File: src/rtl/axi_burst_scheduler.sv
// rtl/axi_burst_scheduler.sv - splits write/read jobs into 4 KB-safe AXI bursts, one outstanding at a time
// Optional watchdog on outstanding bursts: define SCHED_TIMEOUT_EN.
module axi_burst_scheduler #(
  parameter int ADDR_WIDTH     = 32,
  parameter int ID_WIDTH       = 4,
  parameter int LEN_WIDTH      = 16,
  parameter int MAX_BURST      = 16,
  parameter int TIMEOUT_CYCLES = 1024
) (
  input  logic                  clk,
  input  logic                  reset,
  input  logic                  wr_req,
  input  logic [ADDR_WIDTH-1:0] wr_addr,
  input  logic [LEN_WIDTH-1:0]  wr_beats,
  output logic                  wr_ack,
  output logic                  wr_done,
  input  logic                  rd_req,
  input  logic [ADDR_WIDTH-1:0] rd_addr,
  input  logic [LEN_WIDTH-1:0]  rd_beats,
  output logic                  rd_ack,
  output logic                  rd_done,
  output logic                  start_write,
  output logic [ID_WIDTH-1:0]   write_id,
  output logic [ADDR_WIDTH-1:0] write_addr,
  output logic [7:0]            write_len,
  output logic [2:0]            write_size,
  output logic [1:0]            write_burst,
  input  logic                  write_complete,
  output logic                  start_read,
  output logic [ID_WIDTH-1:0]   read_id,
  output logic [ADDR_WIDTH-1:0] read_addr,
  output logic [7:0]            read_len,
  output logic [2:0]            read_size,
  output logic [1:0]            read_burst,
  input  logic                  read_complete,
  output logic                  sched_busy,
  output logic                  sched_err
);

  typedef enum logic [2:0] {IDLE, ISSUE_WR, WAIT_WR, ISSUE_RD, WAIT_RD} state_t;

  state_t                state, state_n;
  logic                  wr_act, rd_act, wr_zero, rd_zero, last_rd;
  logic [ADDR_WIDTH-1:0] wr_cur, rd_cur;
  logic [LEN_WIDTH-1:0]  wr_rem, rd_rem;
  logic [ID_WIDTH-1:0]   seq_id;
  logic [31:0]           beats_q, beats_c, page_lim;
  logic [9:0]            g_page;
  logic [LEN_WIDTH-1:0]  g_rem;
  logic                  grant_wr, grant_rd, wr_cpl, rd_cpl, tmo_hit;

  assign grant_wr = wr_act && (!rd_act || last_rd);
  assign grant_rd = rd_act && !grant_wr;
  assign wr_cpl   = (state == WAIT_WR) && write_complete;
  assign rd_cpl   = (state == WAIT_RD) && read_complete;

  // Burst size is the tightest of remaining beats, MAX_BURST and the beats left in the 4 KB page.
  always_comb begin
    g_page   = grant_wr ? wr_cur[11:2] : rd_cur[11:2];
    g_rem    = grant_wr ? wr_rem : rd_rem;
    page_lim = 32'd1024 - 32'(g_page);
    beats_c  = 32'(g_rem);
    if (32'(MAX_BURST) < beats_c) beats_c = 32'(MAX_BURST);
    if (page_lim < beats_c) beats_c = page_lim;
  end

`ifdef SCHED_TIMEOUT_EN
  localparam int TW = $clog2(TIMEOUT_CYCLES + 1);
  logic [TW-1:0] tmo_cnt;

  assign tmo_hit = ((state == WAIT_WR && !write_complete) || (state == WAIT_RD && !read_complete))
                   && (tmo_cnt == TW'(TIMEOUT_CYCLES - 1));

  always_ff @(posedge clk or posedge reset) begin
    if (reset) begin
      tmo_cnt   <= '0;
      sched_err <= 1'b0;
    end else begin
      sched_err <= tmo_hit;
      if (state == WAIT_WR || state == WAIT_RD) tmo_cnt <= tmo_cnt + TW'(1);
      else tmo_cnt <= '0;
    end
  end
`else
  assign tmo_hit   = 1'b0;
  assign sched_err = 1'b0;
`endif

  always_ff @(posedge clk or posedge reset) begin
    if (reset) state <= IDLE;
    else state <= state_n;
  end

  always_comb begin
    state_n = state;
    case (state)
      IDLE:     if (grant_wr) state_n = ISSUE_WR;
                else if (grant_rd) state_n = ISSUE_RD;
      ISSUE_WR: state_n = WAIT_WR;
      WAIT_WR:  if (wr_cpl || tmo_hit) state_n = IDLE;
      ISSUE_RD: state_n = WAIT_RD;
      WAIT_RD:  if (rd_cpl || tmo_hit) state_n = IDLE;
      default:  state_n = IDLE;
    endcase
  end

  always_comb begin
    start_write = (state == ISSUE_WR);
    start_read  = (state == ISSUE_RD);
    sched_busy  = wr_act | rd_act;
  end

  always_ff @(posedge clk or posedge reset) begin
    if (reset) begin
      wr_act <= 1'b0; rd_act <= 1'b0; wr_zero <= 1'b0; rd_zero <= 1'b0;
      wr_ack <= 1'b0; rd_ack <= 1'b0; wr_done <= 1'b0; rd_done <= 1'b0;
      wr_cur <= '0; rd_cur <= '0; wr_rem <= '0; rd_rem <= '0;
      last_rd <= 1'b1; seq_id <= '0; beats_q <= '0;
      write_id <= '0; write_addr <= '0; write_len <= '0; write_size <= '0; write_burst <= '0;
      read_id <= '0; read_addr <= '0; read_len <= '0; read_size <= '0; read_burst <= '0;
    end else begin
      wr_ack  <= 1'b0;
      rd_ack  <= 1'b0;
      wr_done <= wr_zero;
      rd_done <= rd_zero;
      wr_zero <= 1'b0;
      rd_zero <= 1'b0;
      // Zero-beat jobs never become active; the pending flag only schedules the done pulse.
      if (wr_req && !wr_act && !wr_zero) begin
        wr_ack <= 1'b1;
        wr_cur <= wr_addr & ~ADDR_WIDTH'(3);
        wr_rem <= wr_beats;
        if (wr_beats == '0) wr_zero <= 1'b1;
        else wr_act <= 1'b1;
      end
      if (rd_req && !rd_act && !rd_zero) begin
        rd_ack <= 1'b1;
        rd_cur <= rd_addr & ~ADDR_WIDTH'(3);
        rd_rem <= rd_beats;
        if (rd_beats == '0) rd_zero <= 1'b1;
        else rd_act <= 1'b1;
      end
      if (state == IDLE && (grant_wr || grant_rd)) begin
        seq_id  <= seq_id + ID_WIDTH'(1);
        last_rd <= grant_rd;
        beats_q <= beats_c;
        if (grant_wr) begin
          write_id <= seq_id; write_addr <= wr_cur; write_len <= 8'(beats_c - 32'd1);
          write_size <= 3'd2; write_burst <= 2'b01;
        end else begin
          read_id <= seq_id; read_addr <= rd_cur; read_len <= 8'(beats_c - 32'd1);
          read_size <= 3'd2; read_burst <= 2'b01;
        end
      end
      if (wr_cpl) begin
        wr_cur <= wr_cur + ADDR_WIDTH'(beats_q * 32'd4);
        wr_rem <= wr_rem - LEN_WIDTH'(beats_q);
        if (wr_rem == LEN_WIDTH'(beats_q)) begin
          wr_act  <= 1'b0;
          wr_done <= 1'b1;
        end
      end
      if (rd_cpl) begin
        rd_cur <= rd_cur + ADDR_WIDTH'(beats_q * 32'd4);
        rd_rem <= rd_rem - LEN_WIDTH'(beats_q);
        if (rd_rem == LEN_WIDTH'(beats_q)) begin
          rd_act  <= 1'b0;
          rd_done <= 1'b1;
        end
      end
      if (tmo_hit && state == WAIT_WR) wr_act <= 1'b0;
      if (tmo_hit && state == WAIT_RD) rd_act <= 1'b0;
    end
  end

endmodule

File: config.mk
export PLATFORM = asap7
export DESIGN_NAME = axi_burst_scheduler
export DESIGN_NICKNAME = d
export VERILOG_FILES = /design/src/rtl/axi_burst_scheduler.sv
export SDC_FILE = /design/constraint.sdc
export NUM_CORES = 1
export LEC_CHECK = 0
export ABC_AREA = 1
export BUFFER_PORTS_ARGS = -buffer_cell BUFx4_ASAP7_75t_R
export CAP_MARGIN = 20
export CORE_AREA = 1 1 20 20.2
export CORNER = BC
export CTS_CLUSTER_DIAMETER = 25
export CTS_CLUSTER_SIZE = 20
export DETAILED_ROUTE_END_ITERATION = 10
export DIE_AREA = 0 0 21 21.2
export MAX_ROUTING_LAYER = M5
export PLACE_DENSITY = 0.78
export REMOVE_ABC_BUFFERS = 1
export SYNTH_ARGS = -nofsm -noshare
export SYNTH_HDL_FRONTEND = slang
export SYNTH_SLANG_ARGS = --single-unit
File: constraint.sdc
# times in ps, capacitances in fF
create_clock -name clk -period 2060 [get_ports clk]
set_clock_uncertainty 20 [all_clocks]
set_input_delay 515 -clock clk [delete_from_list [all_inputs] [get_ports clk]]
set_output_delay 515 -clock clk [all_outputs]
set_load 2 [all_outputs]
==> qor.csv, run 1 <==
metric;value;unit
outcome;finished clean;
post-CTS resize count;0;
largest net degree at the start of global routing;64;
Post-synth top cells;INVx1, DFFASRHQNx1, AO21x1;
Clock transition at path regs;18;ps
Max VDD drop;1.266;mV
Power Total;0.8415;mW
IO Pins;208;
Synth Warn #;1;
Req. time, crit path;2087;ps
post-route cell area;210.1;um2
Leakage;106.7;nW
Die Height;21.20;um
Slowest-stage cell, CP;NOR2x1;
RSZ-0062 raised after global routing;false;
Post-Place Cells;1806;
row cnt;70;
Port Buf Inserts;192;
vias in the first global route;12351;
via density per instance;7.148;
Post-Syn Area per Cell;0.1315;um2
Worst Setup End Kind;register;
Max-slew headroom;21.05;%
antenna viol nets, final;0;
crit path max fanout;29;
hold crit path type;register to register;
Tightest Pin Transition;252.6;ps
Fill cells;1913;
Achievable Freq;1198;MHz
DR DRC count;0;
Routed WL;3925;um
chip width;21;um
total global routing overflow;0;
post-route setup TNS;0;ps
Critical Path, Cell by Cell;BUFx4 -> AND3x1 -> NOR2x1 -> INVx1 -> OA22x2 -> OA21x2;
starting DRC count in detailed routing;332;
Cell Area, Synth;176.7;um2
GP Congestion;0.6325;
Critical Path Max Stage Delay;107;ps
final-stage net count;1797;
drt pass-1 iters;3;
Avg WL per Cell;2.137;um
Final Hold Fails;0;
worst setup margin;1225;ps
CP Launch Type;input pin;
first-pass GRT wire length;6182;um
Hold Slack;19.00;ps
post-synthesis sequential area ratio;41.40;%
core area;358.2;um2
post-CTS setup buffer count;0;
Post-CTS Hold Fix Bufs;0;
P per Cell Area;4005;nW/um2
Cells after Synth;1344;
diodes inserted;0;
CTS Buffer Depth;2;
CTS H-tree lvls;4;
Synth Register Bits;193;
top cell type's share of synthesized area;41.40;%
clock sinks;193;
Crit Path Category;input pin to register;
area grow syn2layout;18.90;%
DR vias;13130;
Die ar.;445.2;um2
post-layout util;58.66;%
post-placement worst setup slack;1170;ps
Synth cell types;43;
Max Transition Viols Final;0;
CP arrival;861;ps
Num CTS Buffers;17;
count leader, synth;INVx1;
Final HPWL DP;2886;um
synth top area cells;DFFASRHQNx1, AO21x1, NOR2x1;
Max Cap Viol;0;
worst-skew pair later-pin latency;66;ps
delay-heaviest family, CP;simple AND/OR/NAND/NOR gates;
final setup fails;0;
All-Layer GR Usage;13.95;%
Root Buffer;BUFx4;
Post-synth top flop;DFFASRHQNx1;
Starting Density;49.34;%
ratio of cells with drive above 1 in the final layout;21.57;%
Final period util;40.51;%
ys async rst share;100.0;%
Finished Layout Cells;1837;
TritonCTS clock tree;done;
Final Critical Period;834.6;ps
DP Area;204.5;um2
Yosys top cell by area;DFFASRHQNx1;
WP buf/inv;2;
## per-layer routing
layer	GRT usage [%]	wire length, um	share of wire [%]	up-vias
M7	-	0	0	-
M6	-	0	0	0
M5	3.445	175	4.5	0
M4	2.437	431	11	147
M3	21.49	1912	49	874
M2	25.17	1406	36	7251
M1	-	-	-	4858
## layout make-up
cell class | count | area [um2] | area share (%)
inverters | 242 | 10.72 | 5.100
clock buffers | 19 | 3.616 | 1.721
well taps | 140 | 4.082 | 1.943
clock inverters | 12 | 2.056 | 0.9783
flip-flops and latches | 193 | 73.16 | 34.82
tie cells | 204 | 8.923 | 4.246
multi-input cells | 827 | 86.82 | 41.32
repair buffers | 200 | 20.76 | 9.880
## worst reg2reg max path: stages (launching register included)
cell and delay (ps):
DFFASRHQNx1 60, INVx3 12, AOI21x1 8, BUFx3 45
NAND2x1 59, INVx1 11, NAND2x1 14, OAI21x1 18
NAND2x1 28, AOI21x1 13, AOI21x1 15, NAND2x2 14
AOI21x1 38, NOR2x1 17, AOI21x1 24, INVx2 13
AOI21x1 15, OAI21x1 12, NAND2x2 12
## kinds of logic (layout without fill, tap and decap cells)
kind of cell    count (synthesis)  in the layout  synth area share [%]
flops                         193            193                 41.40
buf+inv                       322            473                 9.437
simple gates                  409            409                 21.75
xor+xnor                       45             45                 4.100
compound gates                362            362                 22.04
other cells                     2            204               0.04950
fa+ha+maj                      11             11                 1.229
## final timing paths
check	startpoint	slack, ps	end	cells past startpoint
hold reg to reg	rd_zero$_DFF_PP0_	19	rd_done$_DFF_PP0_	1
hold / removal	rd_zero$_DFF_PP0_	19	rd_done$_DFF_PP0_	1
setup reg to reg	rd_act$_DFF_PP0_	1595	read_len[3]$_DFFE_PP0P_	18
max in group asynchronous	reset	1435	last_rd$_DFFE_PP1P_	4
setup / recovery	rd_req	1225	rd_cur[7]$_DFFE_PP0P_	6
min in group asynchronous	reset	435	read_addr[28]$_DFFE_PP0P_	2
## layout by cell type (no fill, tap or decap), drive strengths merged, types with 34 or more instances in the layout
cell	count
OAI21	46
DFFASRHQN	193
AND3	88
AO21	155
XOR2	34
AND2	34
AOI21	38
NOR2	125
NAND2	100
BUF	219
TIEHI	193
INV	250
## flip-flops by register name (all words and copies together) (netlist names), 3 cells and up
register,flops
write_addr,30
read_addr,30
write_id,4
wr_rem,16
read_len,5
rd_cur,30
rd_rem,16
wr_cur,30
write_len,5
beats_q,5
read_id,4
seq_id,4
state,3
## power by group
part	total [mW]	internal, mW	switching [mW]
logic	0.458	0.213	0.245
registers	0.273	0.217	0.0555
clock network	0.111	0.0531	0.0578
Note: power is estimated with default switching activity, not from simulation.
==> inputs of run 2 (changes only) <==
- ABC_AREA: 1 -> 0
- CORE_AREA: 1 1 20 20.2 -> 1 1 19.4 19.6
- DIE_AREA: 0 0 21 21.2 -> 0 0 20.4 20.6
- PLACE_DENSITY: 0.78 -> 0.81
- clock period: 2060 -> 710 ps (I/O delays scaled with it)
==> qor.csv, run 2 <==
metric;value;unit;change
outcome;finished clean;;
post-placement worst setup slack;230.7;ps;-939.0 ps
diodes inserted;0;;unchanged
Cells after Synth;1230;;-8.5%
commonest non-fill, non-tap cells in the layout;DFFASRHQNx1, TIEHIx1, BUFx4;;
post-CTS resize count;0;;unchanged
Post-synth top flop;DFFASRHQNx1;;
Synth Warn #;1;;unchanged
Hold Path Depth;1;;unchanged
Leakage;110.8;nW;+3.8%
Post-Syn Area per Cell;0.1351;um2;+2.8%
Comb power frac;53.0;%;-1.4 points
largest net degree at the start of global routing;70;;+9.4%
ratio of cells with drive above 1 in the final layout;29.90;%;+8.3 points
vias in the first global route;11901;;-3.6%
DR vias;12940;;-1.4%
total global routing overflow;0;;unchanged
Clock transition at path regs;15;ps;-3 ps
clock power share;14.5;%;+1.3 points
starting DRC count in detailed routing;331;;-0.30%
Hold Slack;22.63;ps;+3.631 ps
Final HPWL DP;2729;um;-5.4%
clock sinks;193;;unchanged
Final Critical Period;490.8;ps;
final setup fails;0;;unchanged
P per Cell Area;11160;nW/um2;+180%
first-pass GRT wire length;5994;um;-3.0%
IO Pins;208;;unchanged
Synth Register Bits;193;;unchanged
Starting Density;49.30;%;about the same
Cell Area, Synth;166.2;um2;-6.0%
hold crit path type;register to register;;
r2r startpoint;beats_q[1]$_DFFE_PP0P_;;
Synth cell types;38;;-12%
Post-CTS Hold Fix Bufs;0;;unchanged
via density per instance;7.576;;+6.0%
post-route cell area;198.2;um2;-5.7%
crit path max fanout;8;;-72%
top cell type's share of synthesized area;44.02;%;+2.6 points
TritonCTS clock tree;done;;
CP arrival;520;ps;-341 ps
post-synthesis sequential area ratio;44.02;%;+2.6 points
Final Hold Fails;0;;unchanged
hold_sp;write_addr[6]$_DFFE_PP0P_;;
Avg WL per Cell;2.239;um;+4.8%
Seq pwr share;32.5;%;about the same
DP Area;193.0;um2;-5.6%
Tightest Pin Transition;187.2;ps;-65.42 ps
Finished Layout Cells;1708;;-7.0%
Port Buf Inserts;192;;unchanged
Achievable Freq;2038;MHz;
worst-skew pair later-pin latency;66;ps;about the same
reg2reg setup slack;219;ps;-1376 ps
area grow syn2layout;19.26;%;
Final period util;69.12;%;
antenna viol nets, final;0;;unchanged
Critical Path, Cell by Cell;INVx1 -> FAx1 -> MAJx2 -> MAJx2 -> AO21x1 -> OR4x1 -> OR5x1 -> OR5x1 -> OR4x1 -> NOR2x1 -> AND4x1 -> AO221x1;;
CP Launch Type;register;;
Post-synth top cells;DFFASRHQNx1, INVx1, AO21x1;;
Crit Path Category;register to register;;
post-route setup TNS;0;ps;unchanged
post-layout util;58.80;%;+0.14 points
Max Transition Viols Final;0;;unchanged
Max Cap Viol;0;;unchanged
drt pass-1 iters;4;;+1
synth top area cells;DFFASRHQNx1, AO21x1, OA21x2;;
CTS H-tree lvls;4;;unchanged
Num CTS Buffers;17;;unchanged
count leader, synth;DFFASRHQNx1;;
core area;337.1;um2;-5.9%
Root Buffer;BUFx4;;
Req. time, crit path;739;ps;-1347 ps
Die Height;20.60;um;-2.8%
final-stage net count;1672;;-7.0%
switching part of the total;39.73;%;-2.8 points
Reg2Reg Capture Point;wr_cur[31]$_DFFE_PP0P_;;
Max-slew headroom;41.49;%;+20 points
CTS Buffer Depth;2;;unchanged
chip width;20.40;um;-2.9%
Slowest-stage cell, CP;DFFASRHQNx1;;
ys async rst share;100.0;%;unchanged
DR DRC count;0;;unchanged
worst setup margin;219.2;ps;-1006 ps
Critical Path Max Stage Delay;58;ps;-49 ps
RSZ-0062 raised after global routing;false;;
Yosys top cell by area;DFFASRHQNx1;;
All-Layer GR Usage;14.28;%;+0.33 points
Hold Crit Endpoint;write_addr[6]$_DFFE_PP0P_;;
Worst Setup End Kind;register;;
reg2reg path depth;12;;-6
Routed WL;3824;um;-2.6%
Post-Place Cells;1677;;-7.1%
Power Total;2.212;mW;+160%
Pint;1.333;mW;+180%
NetSw;0.8788;mW;+150%
Max VDD drop;3.466;mV;+170%
Die ar.;420.2;um2;-5.6%
row cnt;68;;-2.9%
post-CTS setup buffer count;0;;unchanged
GP Congestion;0.6281;;-0.70%
-- run 2: final cells by class --
class	count	area, um2
fillers	1749	138.9
repair buffers	199	20.56
clock inverters	13	1.662
well taps	136	3.966
inverters	192	8.427
flip-flops and latches	193	73.16
clock buffers	18	3.543
multi-input cells	753	77.96
tie cells	204	8.923
-- run 2: routing by layer --
layer,vias up,GRT usage (%),wire [um]
M6,0,-,0
M4,177,2.251,438
M1,4653,-,-
M7,-,-,0
M3,990,22.12,1899
M5,0,3.661,182
M2,7120,25.67,1303
-- run 2: worst max-delay path by stage --
stage	from	end	slack, ps	depth (start not counted)
final	beats_q[1]$_DFFE_PP0P_	wr_cur[31]$_DFFE_PP0P_	219	12
after global routing	beats_q[1]$_DFFE_PP0P_	wr_cur[31]$_DFFE_PP0P_	211	12
after CTS	beats_q[1]$_DFFE_PP0P_	wr_cur[31]$_DFFE_PP0P_	226	12
after detailed placement	beats_q[1]$_DFFE_PP0P_	wr_cur[31]$_DFFE_PP0P_	231	12
after global placement	beats_q[1]$_DFFE_PP0P_	wr_cur[31]$_DFFE_PP0P_	237	12
after floorplan	reset	last_rd$_DFFE_PP1P_	13	1
-- run 2: logic make-up after synthesis --
group / count (synthesis) / share of synthesized area [%]
compound gates: 381 / 24.55
xor+xnor: 23 / 2.219
fa+ha+maj: 24 / 2.334
buf+inv: 282 / 9.018
flops: 193 / 44.02
other cells: 2 / 0.05264
simple gates: 325 / 17.80
-- run 2: power groups by stage --
stage	registers (mW)	clock network [mW]	logic, mW
detailed placement	0.728	0	1.17
global route	0.728	0.334	1.22
finish	0.719	0.320	1.17
global placement	0.724	0	1.15
CTS	0.718	0.322	1.17
floorplan	0.713	0	0.924
-- run 2: critical path, delay by kind of cell (launching register included) --
kind            cells  cell delay, ps
compound gates      2              46
fa+ha+maj           3              83
buf+inv             1              42
flops               1              58
simple gates        6             217
==> inputs of run 3 (changes only) <==
- PLACE_DENSITY: 0.81 -> 0.78
- clock period: 710 -> 486 ps (I/O delays scaled with it)
==> qor.csv, run 3 (same netlist as run 2, synthesis figures left out) <==
metric;value;unit;change
Power Total;3.233;mW;+46%
DR DRC count;0;;unchanged
multi-input combinational cell area;77.96;um2;unchanged
worst-skew pair later-pin latency;65;ps;about the same
Crit Path Category;register to register;;
reg2reg setup slack;36;ps;-183 ps
wire length on M4;391;um;-11%
Starting Density;49.30;%;unchanged
register area;73.16;um2;unchanged
Achievable Freq;2223;MHz;+9.1%
core area;337.1;um2;unchanged
Max Transition Viols Final;0;;unchanged
row cnt;68;;unchanged
CTS Buffer Depth;2;;unchanged
Die Height;20.60;um;unchanged
Tightest Pin Transition;189.6;ps;+2.367 ps
Finished Layout Cells;1722;;+0.82%
outcome;finished clean;;
DR vias;12919;;-0.16%
Num CTS Buffers;17;;unchanged
hold crit path type;register to register;;
chip width;20.40;um;unchanged
Max VDD drop;5.115;mV;+48%
P per Cell Area;16270;nW/um2;+46%
Max-slew headroom;40.75;%;-0.74 points
Post-CTS Hold Fix Bufs;0;;unchanged
Critical Path Max Stage Delay;58;ps;about the same
reg2reg path depth;12;;unchanged
post-layout util;58.94;%;+0.14 points
via density per instance;7.502;;-0.97%
TritonCTS clock tree;done;;
Slowest-stage cell, CP;DFFASRHQNx1;;
vias in the first global route;11807;;-0.79%
Final HPWL DP;2765;um;+1.3%
Req. time, crit path;514;ps;-225 ps
antenna viol nets, final;0;;unchanged
CP arrival;478;ps;-42 ps
DP Area;194.0;um2;+0.51%
Port Buf Inserts;192;;unchanged
crit path launch;beats_q[1]$_DFFE_PP0P_;;
hold_sp;write_addr[6]$_DFFE_PP0P_;;
commonest non-fill, non-tap cells in the layout;DFFASRHQNx1, TIEHIx1, BUFx4;;
All-Layer GR Usage;14.37;%;+0.096 points
final setup fails;0;;unchanged
Final Hold Fails;0;;unchanged
starting DRC count in detailed routing;296;;-11%
Final period util;92.55;%;+23 points
total global routing overflow;0;;unchanged
GP Congestion;0.6361;;+1.3%
crit path max fanout;8;;unchanged
M2 WL;1361;um;+4.5%
routed wl M3;1893;um;-0.32%
Clock transition at path regs;14;ps;about the same
Fill cells;1835;;+4.9%
ratio of cells with drive above 1 in the final layout;30.52;%;+0.62 points
Root Buffer;BUFx4;;
first-pass GRT wire length;5997;um;about the same
final-stage net count;1686;;+0.84%
Routed WL;3840;um;+0.42%
post-CTS setup buffer count;0;;unchanged
RSZ-0062 raised after global routing;false;;
end of the critical path;wr_cur[31]$_DFFE_PP0P_;;
Avg WL per Cell;2.230;um;-0.40%
diodes inserted;0;;unchanged
post-route cell area;198.7;um2;+0.24%
Post-Place Cells;1691;;+0.83%
Die ar.;420.2;um2;unchanged
r2r startpoint;beats_q[1]$_DFFE_PP0P_;;
CP Launch Type;register;;
Reg2Reg Capture Point;wr_cur[31]$_DFFE_PP0P_;;
IO Pins;208;;unchanged
CTS H-tree lvls;4;;unchanged
clock sinks;193;;unchanged
area grow syn2layout;19.55;%;
largest net degree at the start of global routing;62;;-11%
drt pass-1 iters;4;;unchanged
Max Cap Viol;0;;unchanged
Worst Setup End Kind;register;;
Leakage;111.7;nW;+0.81%
post-CTS resize count;0;;unchanged
Critical Path, Cell by Cell;INVx1 -> FAx1 -> MAJx2 -> MAJx2 -> AO21x1 -> OR4x1 -> OR5x1 -> OR5x1 -> OR4x1 -> NOR2x1 -> AND4x1 -> AO221x1;;
Final Critical Period;449.8;ps;-40.96 ps
-- run 3: cell count changes in the layout (fill, tap and decap cells not counted), sizes merged --
| cell | delta |
|---|---|
| CKINVDC | -2 |
| INV | -2 |
| BUF | +18 |
-- run 3: cell type report --
type	count	share of cell area, %
well taps	136	1.996
repair buffers	213	10.85
clock buffers	22	2.011
inverters	192	4.242
clock inverters	9	0.3522
tie cells	204	4.491
flip-flops and latches	193	36.82
multi-input cells	753	39.24
-- run 3: worst min path at each step --
stage                                           end  slack, ps  cells after the start
after global placement    write_addr[6]$_DFFE_PP0P_         20                      1
after floorplan           write_addr[6]$_DFFE_PP0P_         18                      1
after CTS                 write_addr[6]$_DFFE_PP0P_         20                      1
after global routing      write_addr[6]$_DFFE_PP0P_         23                      1
final                     write_addr[6]$_DFFE_PP0P_         20                      1
after detailed placement  write_addr[6]$_DFFE_PP0P_         20                      1
-- run 3: power breakdown --
group          internal [mW]  switching [mW]
combinational          0.886           0.851
clock                  0.235           0.224
sequential             0.846           0.192
total                   1.97            1.27
-- run 3: metrics by stage --
step           setup TNS (ps)  hold WS [ps]  worst slack (ps)
4_1_cts                     0         20.32             40.46
6_report                    0         20.38             36.19
2_1_floorplan           -4187         18.10            -155.4
3_5_place_dp                0         20.12             44.09
5_1_grt                     0         22.70             23.30
3_3_place_gp                0         19.58             46.73
-- run 3: critical path: cells and delay by family (launching register included) --
family | cells | cell delay [ps]
AND/OR/NAND/NOR | 6 | 214
adder cells (fa/ha/maj) | 3 | 70
flip-flops | 1 | 58
AO/OA/AOI/OAI | 2 | 46
buffers and inverters | 1 | 22
-- run 3: layer usage --
metal,share of wire (%),global-route usage (%),vias to the layer above
M2,35,25.83,7180
M6,0,-,0
M1,-,-,4681
M4,10,2.485,174
M3,49,21.94,884
M5,5.0,3.920,0
M7,0,-,-
